`src/rtl/spi_pkg.sv`:
```
// spi_pkg: shared state encoding and command-format helpers for the SPI slave.
package spi_pkg;
  typedef enum logic [2:0] {
    IDLE, GET_CMD, GOT_CMD, READ_LOAD, READ_SEND, WRITE_RECV, WRITE_COMMIT, DONE
  } state_t;
  localparam logic RW_READ = 1'b1;
  function automatic int cmd_w(input int addr_w);
    return addr_w + 1;
  endfunction
endpackage

```
`src/rtl/spi_slave_fsm_if.sv`:
```
// spi_slave_fsm_if: conditioned SPI pin events plus the synchronous memory port.
interface spi_slave_fsm_if #(parameter int ADDR_W = 7, parameter int DATA_W = 8);
  logic cs_cond;
  logic sclk_pos;
  logic sclk_neg;
  logic mosi_cond;
  logic miso;
  logic miso_oe;
  logic [ADDR_W-1:0] mem_addr;
  logic [DATA_W-1:0] mem_wdata;
  logic mem_we;
  logic [DATA_W-1:0] mem_rdata;
  logic xfer_done;
  modport slave (
    input cs_cond, sclk_pos, sclk_neg, mosi_cond, mem_rdata,
    output miso, miso_oe, mem_addr, mem_wdata, mem_we, xfer_done
  );
  modport master (
    output cs_cond, sclk_pos, sclk_neg, mosi_cond, mem_rdata,
    input miso, miso_oe, mem_addr, mem_wdata, mem_we, xfer_done
  );
endinterface

```
`src/rtl/spi_shiftreg.sv`:
```
// spi_shiftreg: parallel-load, serial-in shift register, MSB-first, load wins over shift.
module spi_shiftreg #(parameter int W = 8) (
  input  logic         clk,
  input  logic         rst_n,
  input  logic         load,
  input  logic         shift,
  input  logic         sin,
  input  logic [W-1:0] din,
  output logic [W-1:0] q
);
  always_ff @(posedge clk or negedge rst_n)
    if (!rst_n) q <= '0;
    else if (load) q <= din;
    else if (shift) q <= {q[W-2:0], sin};
endmodule

```
`src/rtl/spi_slave_fsm.sv`:
```
// spi_slave_fsm: SPI mode-0 slave, command byte then one read/write word.
// Define SPI_AUTOINC_EN for burst mode with auto-incrementing address.
module spi_slave_fsm import spi_pkg::*; #(
  parameter int ADDR_W = 7,
  parameter int DATA_W = 8
) (
  input logic clk,
  input logic rst_n,
  spi_slave_fsm_if.slave bus
);
  localparam int CMD_W = cmd_w(ADDR_W);
  localparam int RX_W  = ADDR_W > DATA_W - 1 ? ADDR_W : DATA_W - 1;
  localparam int CNT_W = $clog2((CMD_W > DATA_W ? CMD_W : DATA_W) + 1);
  state_t state;
  logic [CNT_W-1:0] cnt;
  logic rw;
  logic [RX_W-1:0] rx_q;
  logic [DATA_W-1:0] tx_q;
  logic pos, neg, tx_unused;
  assign pos = bus.sclk_pos;
  assign neg = bus.sclk_neg & ~bus.sclk_pos;
  assign tx_unused = ^tx_q[DATA_W-2:0];
  // rx holds the bits preceding the current one; the live MOSI bit completes the word
  spi_shiftreg #(.W(RX_W)) u_rx (
    .clk(clk), .rst_n(rst_n), .load(1'b0),
    .shift(pos && (state == GET_CMD || state == WRITE_RECV)),
    .sin(bus.mosi_cond), .din('0), .q(rx_q)
  );
  spi_shiftreg #(.W(DATA_W)) u_tx (
    .clk(clk), .rst_n(rst_n), .load(state == READ_LOAD),
    .shift(neg && state == READ_SEND),
    .sin(1'b0), .din(bus.mem_rdata), .q(tx_q)
  );
  always_ff @(posedge clk or negedge rst_n)
    if (!rst_n) begin
      state         <= IDLE;
      cnt           <= '0;
      rw            <= 1'b0;
      bus.miso      <= 1'b0;
      bus.miso_oe   <= 1'b0;
      bus.mem_addr  <= '0;
      bus.mem_wdata <= '0;
      bus.mem_we    <= 1'b0;
      bus.xfer_done <= 1'b0;
    end else begin
      bus.mem_we    <= 1'b0;
      bus.xfer_done <= 1'b0;
      if (bus.cs_cond && state != WRITE_COMMIT) begin
        state       <= IDLE;
        bus.miso_oe <= 1'b0;
      end else case (state)
        IDLE: begin
          state <= GET_CMD;
          cnt   <= '0;
        end
        GET_CMD: if (pos) begin
          cnt <= cnt + 1'b1;
          if (cnt == CNT_W'(CMD_W - 1)) begin
            state        <= GOT_CMD;
            bus.mem_addr <= rx_q[ADDR_W-1:0];
            rw           <= bus.mosi_cond;
          end
        end
        GOT_CMD: begin
          state <= rw == RW_READ ? READ_LOAD : WRITE_RECV;
          cnt   <= '0;
        end
        READ_LOAD: begin
          state       <= READ_SEND;
          bus.miso_oe <= 1'b1;
        end
        READ_SEND: begin
          if (neg) bus.miso <= tx_q[DATA_W-1];
          if (pos) begin
            cnt <= cnt + 1'b1;
            if (cnt == CNT_W'(DATA_W - 1)) begin
              bus.xfer_done <= 1'b1;
`ifdef SPI_AUTOINC_EN
              state        <= GOT_CMD;
              bus.mem_addr <= bus.mem_addr + 1'b1;
`else
              state       <= DONE;
              bus.miso_oe <= 1'b0;
`endif
            end
          end
        end
        WRITE_RECV: if (pos) begin
          cnt <= cnt + 1'b1;
          if (cnt == CNT_W'(DATA_W - 1)) begin
            state         <= WRITE_COMMIT;
            bus.mem_wdata <= {rx_q[DATA_W-2:0], bus.mosi_cond};
            bus.mem_we    <= 1'b1;
            bus.xfer_done <= 1'b1;
          end
        end
        WRITE_COMMIT: begin
`ifdef SPI_AUTOINC_EN
          state        <= WRITE_RECV;
          bus.mem_addr <= bus.mem_addr + 1'b1;
          cnt          <= '0;
`else
          state <= DONE;
`endif
        end
        DONE: bus.miso_oe <= 1'b0;
        default: state <= IDLE;
      endcase
    end
endmodule

```
`src/flat_wrapper.sv`:
```
// flat-port wrapper written by rule: the top's interface ports become plain ports
module spi_slave_fsm_flat import spi_pkg::*;
#(
  parameter int ADDR_W = 7,
  parameter int DATA_W = 8
)
  (clk, rst_n, bus_cs_cond, bus_sclk_pos, bus_sclk_neg, bus_mosi_cond, bus_mem_rdata, bus_miso, bus_miso_oe, bus_mem_addr, bus_mem_wdata, bus_mem_we, bus_xfer_done);
  spi_slave_fsm_if #(.ADDR_W(ADDR_W), .DATA_W(DATA_W)) bus_i ();
  input logic clk;
  input logic rst_n;
  input wire logic [$bits(bus_i.cs_cond)-1:0] bus_cs_cond;
  input wire logic [$bits(bus_i.sclk_pos)-1:0] bus_sclk_pos;
  input wire logic [$bits(bus_i.sclk_neg)-1:0] bus_sclk_neg;
  input wire logic [$bits(bus_i.mosi_cond)-1:0] bus_mosi_cond;
  input wire logic [$bits(bus_i.mem_rdata)-1:0] bus_mem_rdata;
  output wire logic [$bits(bus_i.miso)-1:0] bus_miso;
  output wire logic [$bits(bus_i.miso_oe)-1:0] bus_miso_oe;
  output wire logic [$bits(bus_i.mem_addr)-1:0] bus_mem_addr;
  output wire logic [$bits(bus_i.mem_wdata)-1:0] bus_mem_wdata;
  output wire logic [$bits(bus_i.mem_we)-1:0] bus_mem_we;
  output wire logic [$bits(bus_i.xfer_done)-1:0] bus_xfer_done;
  assign bus_i.cs_cond = bus_cs_cond;
  assign bus_i.sclk_pos = bus_sclk_pos;
  assign bus_i.sclk_neg = bus_sclk_neg;
  assign bus_i.mosi_cond = bus_mosi_cond;
  assign bus_i.mem_rdata = bus_mem_rdata;
  assign bus_miso = bus_i.miso;
  assign bus_miso_oe = bus_i.miso_oe;
  assign bus_mem_addr = bus_i.mem_addr;
  assign bus_mem_wdata = bus_i.mem_wdata;
  assign bus_mem_we = bus_i.mem_we;
  assign bus_xfer_done = bus_i.xfer_done;
  spi_slave_fsm #(.ADDR_W(ADDR_W), .DATA_W(DATA_W)) u_core (.clk(clk), .rst_n(rst_n), .bus(bus_i));
endmodule
```
`config.mk`:
```
export PLATFORM = asap7
export DESIGN_NAME = spi_slave_fsm_flat
export DESIGN_NICKNAME = d
export VERILOG_FILES = /design/src/rtl/spi_pkg.sv /design/src/rtl/spi_slave_fsm_if.sv /design/src/rtl/spi_shiftreg.sv /design/src/rtl/spi_slave_fsm.sv /design/src/flat_wrapper.sv
export SDC_FILE = /design/constraint.sdc
export NUM_CORES = 1
export LEC_CHECK = 0
export ABC_CLOCK_PERIOD_IN_PS = 410
export BUFFER_PORTS_ARGS = -buffer_cell BUFx2_ASAP7_75t_R
export CORE_ASPECT_RATIO = 1.75
export CORE_UTILIZATION = 50
export CORNER = WC
export CTS_CLUSTER_DIAMETER = 5
export DETAILED_ROUTE_END_ITERATION = 8
export PLACE_DENSITY = 0.72
export SLEW_MARGIN = 10
export SYNTH_ARGS = -nofsm -noshare
export SYNTH_HDL_FRONTEND = slang
export SYNTH_SLANG_ARGS = --single-unit
```
`constraint.sdc`:
```
# times in ps, capacitances in fF
create_clock -name clk -period 410 [get_ports clk]
set_input_delay 41 -clock clk [delete_from_list [all_inputs] [get_ports clk]]
set_output_delay 41 -clock clk [all_outputs]
set_load 2 [all_outputs]
```
**Word level (Yosys, flattened, before mapping)**

Index checks and enable logic that the tools add are counted.

- Register bits: 42
- Bits in latches: 0
- RAM bits: 0
- ROM bits: 0
- Output and inout port bits: 19
- Logic and storage cells: 72
- Memories: 0

- Add/subtract/negate cells: 1
- Multiply operators: 0
- Div/mod/pow operators: 0
- Magnitude comparators: 0
- Equal/unequal tests: 16
- Shift-type cells: 0
- Mux-type cells: 23
- Bitwise operators: 3
- Reductions and logical operators: 18

Operators with widths:

| kind | number |
|---|---|
| 3-bit two-way mux | 8 |
| 3-bit != test, second input constant | 7 |
| 3-bit one-hot mux with 7 select lines | 1 |
| 8-bit two-way mux | 2 |
| 3-bit equality test, second input constant | 4 |
| 1-bit two-way mux | 9 |
| 3-bit AND reduction | 3 |
| 4-bit one-hot mux with 2 select lines | 1 |
| 4-bit AND reduction | 2 |
| 8-bit nonzero test | 1 |
| 7-bit AND reduction | 1 |
| 3-bit by 2-bit equality test with 1-bit output, second input constant | 2 |
| 4-bit by 1-bit adder with 4-bit output, second input constant | 1 |
| 4-bit by 3-bit equality test with 1-bit output, second input constant | 1 |
| 4-bit two-way mux | 1 |
| 2-bit nonzero test | 2 |
| 4-bit nonzero test | 1 |
| 2-bit OR reduction | 2 |
| 3-bit by 1-bit equality test with 1-bit output, second input constant | 1 |
| 1-bit logical AND | 3 |
| 3-bit zero test | 1 |
| 1-bit one-hot mux with 3 select lines | 1 |
| 3-bit OR reduction | 1 |
| 2-bit by 1-bit != test with 1-bit output, second input constant | 1 |
| 3 further kinds | 4 |

**Logic depth before layout (Yosys ltp)**

Gate-level depths: netlist of run 1.

- Depth after elaboration: 5
- Gate-level depth with buffers: 7

**Modules after synthesis**

A second synthesis of run 1 with hierarchy kept.

- Cells, all modules: 236
- Area total of the unflattened synthesis: 33.549 µm²

Modules (own cells, without submodules):

| module | instances | cells each | area each (µm²) | seq. area each (µm²) |
|---|---|---|---|---|
| spi_slave_fsm | 1 | 151 | 21.578 | 10.235 |
| spi_shiftreg at u_core.u_tx | 1 | 46 | 6.517 | 3.033 |
| spi_shiftreg at u_core.u_rx | 1 | 39 | 5.453 | 2.654 |

**Least setup slack after synthesis of run 1**

No wires, ideal clock.

- Path type: register to register
- From: register u_core.state[2]
- To: register u_core.u_tx.q[1]
- Setup time: 10.6 ps
- Data arrival time: 352.3 ps
- Data required time: 399.4 ps
- Slack: 47.1 ps
- Stages on the path, launching flop included: 8
- Cell sequence: DFFASRHQNx1 BUFx12f INVx8 AND5x2 BUFx12f NAND2x1 OA211x2 BUFx6f

- Word-level cells in the longest chain between the ends: 3
- Elaborated cells on any way between the ends: 5
- Classes of those cells: eq/ne: 2; mux: 1; reduce/logical: 2

RTL lines:

| element | RTL line | text |
|---|---|---|
| from (decl) | spi_slave_fsm.sv:14 | `state_t state;` |
| from (signal assigned) | spi_slave_fsm.sv:65 | `state <= rw == RW_READ ? READ_LOAD : WRITE_RECV;` |
| 3-bit equality test | spi_slave_fsm.sv:31 | `.shift(neg && state == READ_SEND),` |
| 1-bit logical AND | spi_slave_fsm.sv:31 |  |
| 2-bit nonzero test (no source line) | -- |  |
| to (signal assigned) | spi_shiftreg.sv:13 | `else if (load) q <= din;` |
| to (signal assigned) | spi_shiftreg.sv:14 | `else if (shift) q <= {q[W-2:0], sin};` |
| to (decl) | spi_shiftreg.sv:9 | `output logic [W-1:0] q` |

Parallel ways exist; a longest one is shown, timed or not.
A chain may end at the register's enable or synchronous reset.

**Worst setup path after layout of run 1**

- From: register u_core.cnt[2]
- To: register u_core.bus.mem_wdata[4] (netlist name)

- Word-level cells in the longest chain between the ends: 2

RTL lines:

| element | RTL line | text |
|---|---|---|
| from (decl) | spi_slave_fsm.sv:15 | `logic [CNT_W-1:0] cnt;` |
| from (signal assigned) | spi_slave_fsm.sv:57 | `cnt <= cnt + 1'b1;` |
| from (signal assigned) | spi_slave_fsm.sv:75 | `cnt <= cnt + 1'b1;` |
| from (signal assigned) | spi_slave_fsm.sv:89 | `cnt <= cnt + 1'b1;` |
| 4-bit by 3-bit equality test with 1-bit output | spi_slave_fsm.sv:90 | `if (cnt == CNT_W'(DATA_W - 1)) begin` |
| 4-bit AND reduction (no source line) | -- |  |

No other way between the ends.

==> results.yml, run 1 <==
run_status:
  status: "completed"
pwr:
  pwr-share-comb_pct: 28.3
  seqPwrFrac_pct: 47.5
  p_clk_share_pct: 24.1
  intPower_uw: 118
  p_total_uw: 190
  power_density_nw_per_um2: 4890
  switching_power_uw: 71.2
  power.leakage_nw: 398
  peakVddDrop_v: 0.00135
  switching_share_pct: 37.5
clocking:
  numClockSinks: 42
  cts_tree: "done"
  cts_buffer_depth: 2
  cts_max_level: 2
  root_buffer: "BUFx2"
  numCtsBuffers: 5
  clk_latency_ps: 86
  postCtsSetupRepairBufs: 0
  cts.clk_slew.worst_paths_ps: 64
floorplan:
  die_x_um: 8.08
  initial_core_util_pct: 50.8
  ioPinCount: 33
  core_um2: 63.7
  die_area_um2: 102
  die-height_um: 12.6
  rows: 39
sta:
  skew_ps: 10.4
  rsz0062_at_grt: "true"
  hold_ws_ps: 6.16
  maxSlewViolCount: 0
  fmax_mhz: 2490
  finalCritPeriodShare_pct: 97.9
  worst_slack_ps: 8.58
  post-route-min-period_ps: 401
  tns_ps: 0
  hold_viol: 0
  setup_viol: 0
  worst_pin_slew_ps: 138
  maxSlewHeadroom_pct: 56.9
yosys:
  ys_warn_count: 1
  synth-seq-cells: 42
  seq_area_frac_synth_pct: 49.2
  synth_top_area_cell: "DFFASRHQNx1"
  syn_area_per_cell_um2: 0.143
  synthArstFlopShare_pct: 100
  yosysTopAreaCellShare_pct: 49.2
  synth_cell_types: 26
  synth_commonest_cells: "DFFASRHQNx1 (42), INVx1 (39), NAND2x1 (23), OA21x2 (22), AO21x1 (20)"
  synthMostInstantiatedCell: "DFFASRHQNx1"
  synth_ff_type: "DFFASRHQNx1"
  ys_top_cells_by_area: "DFFASRHQNx1 (49%), OA21x2 (6.9%), NAND2x1 (6.2%)"
  synthCells: 226
  netlist_area_um2: 32.4
setup_path:
  critical_path.top_delay_family: "simple AND/OR/NAND/NOR gates"
  cp_slowest_cell: "DFFASRHQNx1"
  cp_max_fo: 10
  r2r_slack_ps: 9
  worst_setup_path_end_kind: "flip-flop"
  critPathLaunchType: "flip-flop"
  critPathBufInv: 0
  cpPeakStageDelay_ps: 116
  path_cells: "NOR3x1 > AND3x1 > NAND2x1 > OA21x2"
  worstPathRequired_ps: 467
  critPathKind: "flip-flop to flip-flop"
  arrival_ps: 459
detailed_routing:
  num_vias: 2210
  drc: 0
  drtIter0Drc: 44
  drt_first_pass_iters: 2
  routedWlPerCell_um: 1.51
  drtAntennaViolNets: 0
  routed_wl_um: 590
  vias_per_cell: 5.65
finish:
  fill_cells: 362
  multi_input_area_um2: 11.9
  regArea_um2: 15.9
  drive_gt1_share_pct: 32.9
  diodes: 0
  design_area_um2: 38.8
  instances_no_fill: 391
  utilization_pct: 60.9
  area_growth_syn_to_layout_pct: 19.8
  layout.nets: 326
placed_design:
  dp_cells: 367
  portBuffers: 32
  place_area_um2: 37.0
  pre_cts_slack_ps: 20.1
  globalplace.congestion: 0.530
  dpl.hpwl_um: 444
grt:
  grt_overflow: 0
  grt_max_degree: 23
  grt_pass1_vias: 2160
  track_usage_pct: 7.59
  grt_pass1_wl_um: 974
min_path:
  hold_path_class: "input pin to flip-flop"
flow_run:
  cap_violations: 0
[path summary, 6_finish.rpt]
check | end | startpoint | depth (start not counted)
worst min-delay path | u_core.bus.miso_oe$_DFFE_PN0P_ | bus_cs_cond | 3
worst max register to register | u_core.bus.mem_wdata[4]$_DFFE_PN0P_ | u_core.cnt[2]$_DFFE_PN0P_ | 4
worst min register to register | u_core.bus.mem_addr[0]$_DFFE_PN0P_ | u_core.bus.mem_addr[0]$_DFFE_PN0P_ | 1
min in group asynchronous | u_core.bus.miso_oe$_DFFE_PN0P_ | rst_n | 4
worst max-delay path | u_core.bus.mem_wdata[4]$_DFFE_PN0P_ | u_core.cnt[2]$_DFFE_PN0P_ | 4
max in group asynchronous | u_core.u_tx.q[2]$_DFFE_PN0P_ | rst_n | 4
[cell families after synthesis]
logic type	Yosys count	synth area share, %
flops	42	49.2
simple gates	60	17.4
compound gates	61	19.3
buf+inv	62	14.0
other cells	1	0.135
[registers in the layout, indices dropped and copies added, names as in the netlist]
name and flops:
u_core.rw 1, u_core.bus.mem_wdata 8, u_core.bus.miso 1, u_core.bus.xfer_done 1, u_core.bus.mem_addr 7, u_core.u_tx.q 8
u_core.bus.mem_we 1, u_core.state 3, u_core.u_rx.q 7, u_core.cnt 4, u_core.bus.miso_oe 1
[routing by layer]
metal | routed length, um | part of all wire (%) | GRT usage (%)
M4 | 37 | 6.3 | 2.13
M6 | 0 | 0 | 0
M5 | 25 | 4.2 | 3.29
M7 | 0 | 0 | 0
M3 | 345 | 58 | 17.6
M2 | 181 | 31 | 13.7
[cell usage in the layout, fill, tap and decap left out, types with 2 or more instances in the layout]
cell type and n:
AND4x1 2, OAI21x1 4, BUFx2 61, INVx1 39, TIEHIx1 42, OA211x2 9
AO32x1 2, AOI21x1 3, OA21x2 22, OR4x1 4, OR3x1 13, AND3x1 9
INVx4 2, DFFASRHQNx1 42, NAND2x1 23, AO21x1 20, NOR2x1 5, BUFx3 3
INVx3 2
[power groups by stage]
stage / registers (mW) / logic [mW] / clock network, mW
2_1_floorplan: 0.0911 / 0.0427 / 0
3_3_place_gp: 0.0921 / 0.0509 / 0
3_5_place_dp: 0.0926 / 0.0510 / 0
4_1_cts: 0.0903 / 0.0532 / 0.0467
5_1_grt: 0.0911 / 0.0563 / 0.0497
6_report: 0.0902 / 0.0538 / 0.0459
[tightest hold or removal path, cell delays in order]
cell     delay [ps]
BUFx2            36
OR4x1            33
NAND2x1          14
[area by class of cell]
type,instances,area share [%]
Tie cell,42,4.74
Multi-Input combinational cell,121,30.6
Clock inverter,3,0.639
Inverter,41,4.96
Sequential cell,42,41.0
Clock buffer,5,0.939
Tap cell,78,5.86
Timing Repair Buffer,59,11.2
[repair_timing]
action,4_1_cts,5_1_grt
gates resized for setup,0,0
endpoints found under the setup margin,0,3
hold buffers,13,3
hold endpoints to repair,32,3
(Power assumes the default switching activity.)
==> inputs of run 2 (changes only) <==
CORE_UTILIZATION = 33   (was 50)
PLACE_DENSITY = default   (was 0.72)
==> run 2 against run 1 <==
Net effect:
- worst setup slack better by 15 ps
- maximum frequency increased by 3.9%
- critical path depth rose by 2
- combinational power shrank 1%
- non-clock buffer count decreased by 3
- final cell count increased by 3.8%
- highest routed layer unchanged
- clock skew fell by 5.4 ps
- largest power group unchanged
- first-iteration DRC count decreased by 4.5%
==> results.yml, run 2 (same netlist as run 1, synthesis figures left out) <==
floorplan:
  die_area_um2: 143
  core_um2: 96.6
  die-height_um: 15.1
  die_x_um: 9.49
  rows: 48
  initial_core_util_pct: 33.5
  ioPinCount: 33
detailed_routing:
  drc: 0
  dr_wl_m4_um: 31
  num_vias: 2160
  routedWlPerCell_um: 1.48
  vias_per_cell: 5.32
  dr_wl_m3_um: 335
  drtAntennaViolNets: 0
  drtIter0Drc: 42
  routed_wl_um: 601
  drt_first_pass_iters: 2
  routed.top_layer: "M5"
  wl_m2_um: 214
sta:
  hold_ws_ps: 14.5
  rsz0062_at_grt: "false"
  maxSlewHeadroom_pct: 60.7
  fmax_mhz: 2590
  hold_viol: 0
  setup_viol: 0
  finalCritPeriodShare_pct: 94.2
  post-route-min-period_ps: 386
  skew_ps: 4.98
  worst_pin_slew_ps: 126
  maxSlewViolCount: 0
  tns_ps: 0
clocking:
  numClockSinks: 42
  cts_buffer_depth: 2
  cts.clk_slew.worst_paths_ps: 36
  clk_latency_ps: 81
  root_buffer: "BUFx4"
  numCtsBuffers: 5
  cts_tree: "done"
  cts_max_level: 2
grt:
  grt_overflow: 0
  track_usage_pct: 5.44
  grt_pass1_vias: 2083
  grt_pass1_wl_um: 975
  grt_max_degree: 25
setup_path:
  critPathLaunchType: "flip-flop"
  rr_worst_depth: 6
  cpPeakStageDelay_ps: 98
  arrival_ps: 440
  crit_path_end: "u_core.bus.mem_wdata[4]$_DFFE_PN0P_"
  rr_startpoint: "u_core.state[2]$_DFFE_PN0P_"
  cp_slowest_cell: "DFFASRHQNx1"
  worstPathRequired_ps: 464
  path_cells: "BUFx6f > NOR2x1 > AND3x1 > BUFx3 > AO21x1 > OA21x2"
  path_depth: 6
  worst_setup_path_end_kind: "flip-flop"
  cp_max_fo: 8
  critPathKind: "flip-flop to flip-flop"
  reg2reg_to: "u_core.bus.mem_wdata[4]$_DFFE_PN0P_"
  critPathBufInv: 2
  critical_path.top_delay_family: "simple AND/OR/NAND/NOR gates"
  setup.worst_path.start: "u_core.state[2]$_DFFE_PN0P_"
  r2r_slack_ps: 24
finish:
  utilization_pct: 40.8
  drive_gt1_share_pct: 32.3
  layout_common_cells: "BUFx2 (52), DFFASRHQNx1 (42), TIEHIx1 (42)"
  area_growth_syn_to_layout_pct: 21.6
  final_common_cell: "BUFx2"
  instances_no_fill: 406
  diodes: 0
  layout.nets: 323
  largest_registers: "u_core.bus.mem_wdata: 8 flops, u_core.u_tx.q: 8 flops"
placed_design:
  dpl.hpwl_um: 455
  dp_cells: 386
  portBuffers: 32
  globalplace.congestion: 0.508
pwr:
  power.leakage_nw: 405
  power_density_nw_per_um2: 4950
  peakVddDrop_v: 0.00151
min_path:
  hold_path_class: "input pin to async pin"
flow_run:
  cap_violations: 0
run_status:
  status: "completed"
run 2: cell count changes in the layout (fill, tap and decap cells not counted), sizes merged:
cell  before  now
INV       44   42
BUF       64   63
run 2: power breakdown:
part           total, mW  switching (mW)  internal, mW
logic             0.0531          0.0284        0.0244
registers         0.0902         0.00859        0.0815
clock network     0.0515          0.0297        0.0218
run 2: stage by stage:
step,cell area (um2),setup WS [ps],power [mW]
3_3_place_gp,37.8,34.0,0.144
2_1_floorplan,34.2,47.1,0.134
6_report,39.4,23.7,0.195
5_1_grt,39.4,19.1,0.203
4_1_cts,38.9,26.0,0.196
3_5_place_dp,37.8,31.6,0.144
run 2: routing by layer:
metal | vias up | track usage (%)
M1 | 853 | -
M2 | 1216 | 10.2
M3 | 65 | 12.1
M4 | 26 | 1.94
M5 | 0 | 2.02
M6 | 0 | 0
M7 | - | 0
run 2: worst reg2reg max path: cells and delay by family (launching register included):
family | cells | stage delay (ps)
AOI/OAI and AO/OA | 2 | 65
buffers and inverters | 2 | 96
DFF | 1 | 98
and+or+nand+nor | 2 | 101
run 2: repair_timing:
action | CTS | global route
hold endpoints to repair | 21 | 7
hold buffers | 5 | 7
setup buffers | 0 | 0
resized for setup | 0 | 0
run 2: how the worst min path moves through the flow:
stage / cells after the start / endpoint / slack, ps
2_1_floorplan: 0 / u_core.bus.mem_addr[0]$_DFFE_PN0P_ / 13
3_3_place_gp: 1 / u_core.u_tx.q[4]$_DFFE_PN0P_ / 69
3_5_place_dp: 1 / u_core.u_tx.q[4]$_DFFE_PN0P_ / 70
4_1_cts: 2 / u_core.u_tx.q[4]$_DFFE_PN0P_ / 0.6
5_1_grt: 3 / u_core.u_tx.q[0]$_DFFE_PN0P_ / 10
6_report: 3 / u_core.state[0]$_DFFE_PN0P_ / 14
run 2: area by class of cell:
class	instances	area [um2]
inverter	41	1.92
tap	96	2.80
multi-input combinational	121	11.9
timing repair buffer	56	4.29
tie	42	1.84
clock buffer	7	0.656
clock inverter	1	0.0729
fill	539	57.2
sequential	42	15.9
==> inputs of run 3 (changes only) <==
CTS_BUF_LIST = BUFx16f_ASAP7_75t_R   (was default)
==> run 3 against run 2 <==
Net effect:
- utilization is 0.17 points higher
- largest cell class unchanged
- total power is 26% higher
- via count is 2.1% lower
==> results.yml, run 3 (same netlist as run 1, synthesis figures left out) <==
grt:
  use_m2_pct: 10.4
  grt_pass1_vias: 2065
  grt_max_degree: 25
  grt_overflow: 0
  grtUsagem3_pct: 12.0
  top_usage_layer: "M3"
  track_usage_pct: 5.49
  grt_pass1_wl_um: 979
  m4_usage_pct: 2.14
finish:
  drive_gt1_share_pct: 28.9
  largest_registers: "u_core.bus.mem_wdata: 8 flops, u_core.u_tx.q: 8 flops"
  layout.nets: 311
  layout_common_cells: "DFFASRHQNx1 (42), TIEHIx1 (42), INVx1 (41)"
  area_growth_syn_to_layout_pct: 22.1
  diodes: 0
  design_area_um2: 39.5
  fill_cells: 525
pwr:
  peakVddDrop_v: 0.00212
  switching_share_pct: 29.6
  intPower_uw: 173
  pwr-share-comb_pct: 21.0
  seqPwrFrac_pct: 37.0
  switching_power_uw: 72.9
  p_total_uw: 246
  power.leakage_nw: 420
  p_clk_share_pct: 42.0
  power_density_nw_per_um2: 6220
clocking:
  cts_buffer_depth: 2
  postCtsSetupRepairBufs: 0
  cts_tree: "done"
  root_buffer: "BUFx16f"
  numCtsBuffers: 5
  hold_buffers: 0
  cts_resized: 0
  cts_max_level: 2
  cts.clk_slew.worst_paths_ps: 15
  clk_latency_ps: 56
  numClockSinks: 42
setup_path:
  critPathLaunchType: "flip-flop"
  arrival_ps: 408
  rr_startpoint: "u_core.state[2]$_DFFE_PN0P_"
  rr_worst_depth: 6
  worstPathRequired_ps: 434
  cp_max_fo: 8
  reg2reg_to: "u_core.bus.mem_wdata[4]$_DFFE_PN0P_"
  worst_setup_path_end_kind: "flip-flop"
  r2r_slack_ps: 26
  critPathKind: "flip-flop to flip-flop"
placed_design:
  place_area_um2: 37.8
  globalplace.congestion: 0.508
  dpl.hpwl_um: 455
  portBuffers: 32
detailed_routing:
  num_vias: 2115
  drtIter0Drc: 35
  routedWlPerCell_um: 1.52
  vias_per_cell: 5.37
  routed_wl_um: 600
  drt_first_pass_iters: 2
  drc: 0
  drtAntennaViolNets: 0
sta:
  hold_ws_ps: 5.13
  maxSlewViolCount: 0
  rsz0062_at_grt: "false"
  fmax_mhz: 2600
  finalCritPeriodShare_pct: 93.7
  hold_viol: 0
  post-route-min-period_ps: 384
  skew_ps: 2.88
  maxSlewHeadroom_pct: 58.3
  worst_pin_slew_ps: 133
  tns_ps: 0
  setup_viol: 0
floorplan:
  die-height_um: 15.1
  initial_core_util_pct: 33.5
  ioPinCount: 33
  die_x_um: 9.49
  rows: 48
  die_area_um2: 143
  core_um2: 96.6
flow_run:
  cap_violations: 0
min_path:
  hold_path_class: "input pin to async pin"
run_status:
  status: "completed"
run 3: cell types whose count changed in the layout (fill, tap and decap cells not counted), sizes merged:
cell | previous run | this run
BUF | 63 | 49
INV | 42 | 44
run 3: area by class of cell:
cell class              count  area [um2]  share of cell area [%]
clock inverters             3       0.160                   0.406
flip-flops and latches     42        15.9                    40.3
well taps                  96        2.80                    7.08
inverters                  41        1.92                    4.87
tie cells                  42        1.84                    4.65
repair buffers             44        3.41                    8.63
clock buffers               5        1.60                    4.06
multi-input cells         121        11.9                    30.1
run 3: per-layer routing:
| layer | routed length, um | up-vias |
|---|---|---|
| M7 | 0 | - |
| M6 | 0 | 0 |
| M5 | 23 | 0 |
| M4 | 35 | 27 |
| M3 | 331 | 70 |
| M2 | 208 | 1189 |
| M1 | - | 829 |
run 3: worst max-delay path by stage:
stage	startpoint	to	slack, ps	cells past startpoint
floorplan	u_core.state[2]$_DFFE_PN0P_	u_core.u_tx.q[1]$_DFFE_PN0P_	47	7
global placement	u_core.state[2]$_DFFE_PN0P_	u_core.bus.mem_wdata[6]$_DFFE_PN0P_	34	6
detailed placement	u_core.state[2]$_DFFE_PN0P_	u_core.bus.mem_wdata[4]$_DFFE_PN0P_	32	6
CTS	u_core.state[2]$_DFFE_PN0P_	u_core.bus.mem_wdata[4]$_DFFE_PN0P_	29	6
global route	u_core.state[2]$_DFFE_PN0P_	u_core.bus.mem_wdata[4]$_DFFE_PN0P_	21	6
finish	u_core.state[2]$_DFFE_PN0P_	u_core.bus.mem_wdata[4]$_DFFE_PN0P_	26	6
run 3: metrics by stage:
step / setup WS, ps / utilization [%] / cells
final: 25.8 / 40.9 / 394
after global routing: 20.5 / 40.9 / 394
after CTS: 28.5 / 40.9 / 394
after detailed placement: 31.6 / 39.1 / 386
after global placement: 34.0 / 39.1 / 386
after floorplan: 47.1 / - / 267
run 3: power by group through the flow:
stage	clock (mW)	combinational, mW	sequential, mW
2_1_floorplan	0	0.0427	0.0911
3_3_place_gp	0	0.0514	0.0922
3_5_place_dp	0	0.0516	0.0923
4_1_cts	0.105	0.0519	0.0912
5_1_grt	0.109	0.0550	0.0918
6_report	0.103	0.0516	0.0911
run 3: worst max-delay path, cell delays in order (launching register included):
cell and delay, ps:
DFFASRHQNx1 91, BUFx6f 43, NOR2x1 26, AND3x1 73, BUFx3 53, AO21x1 33
OA21x2 32
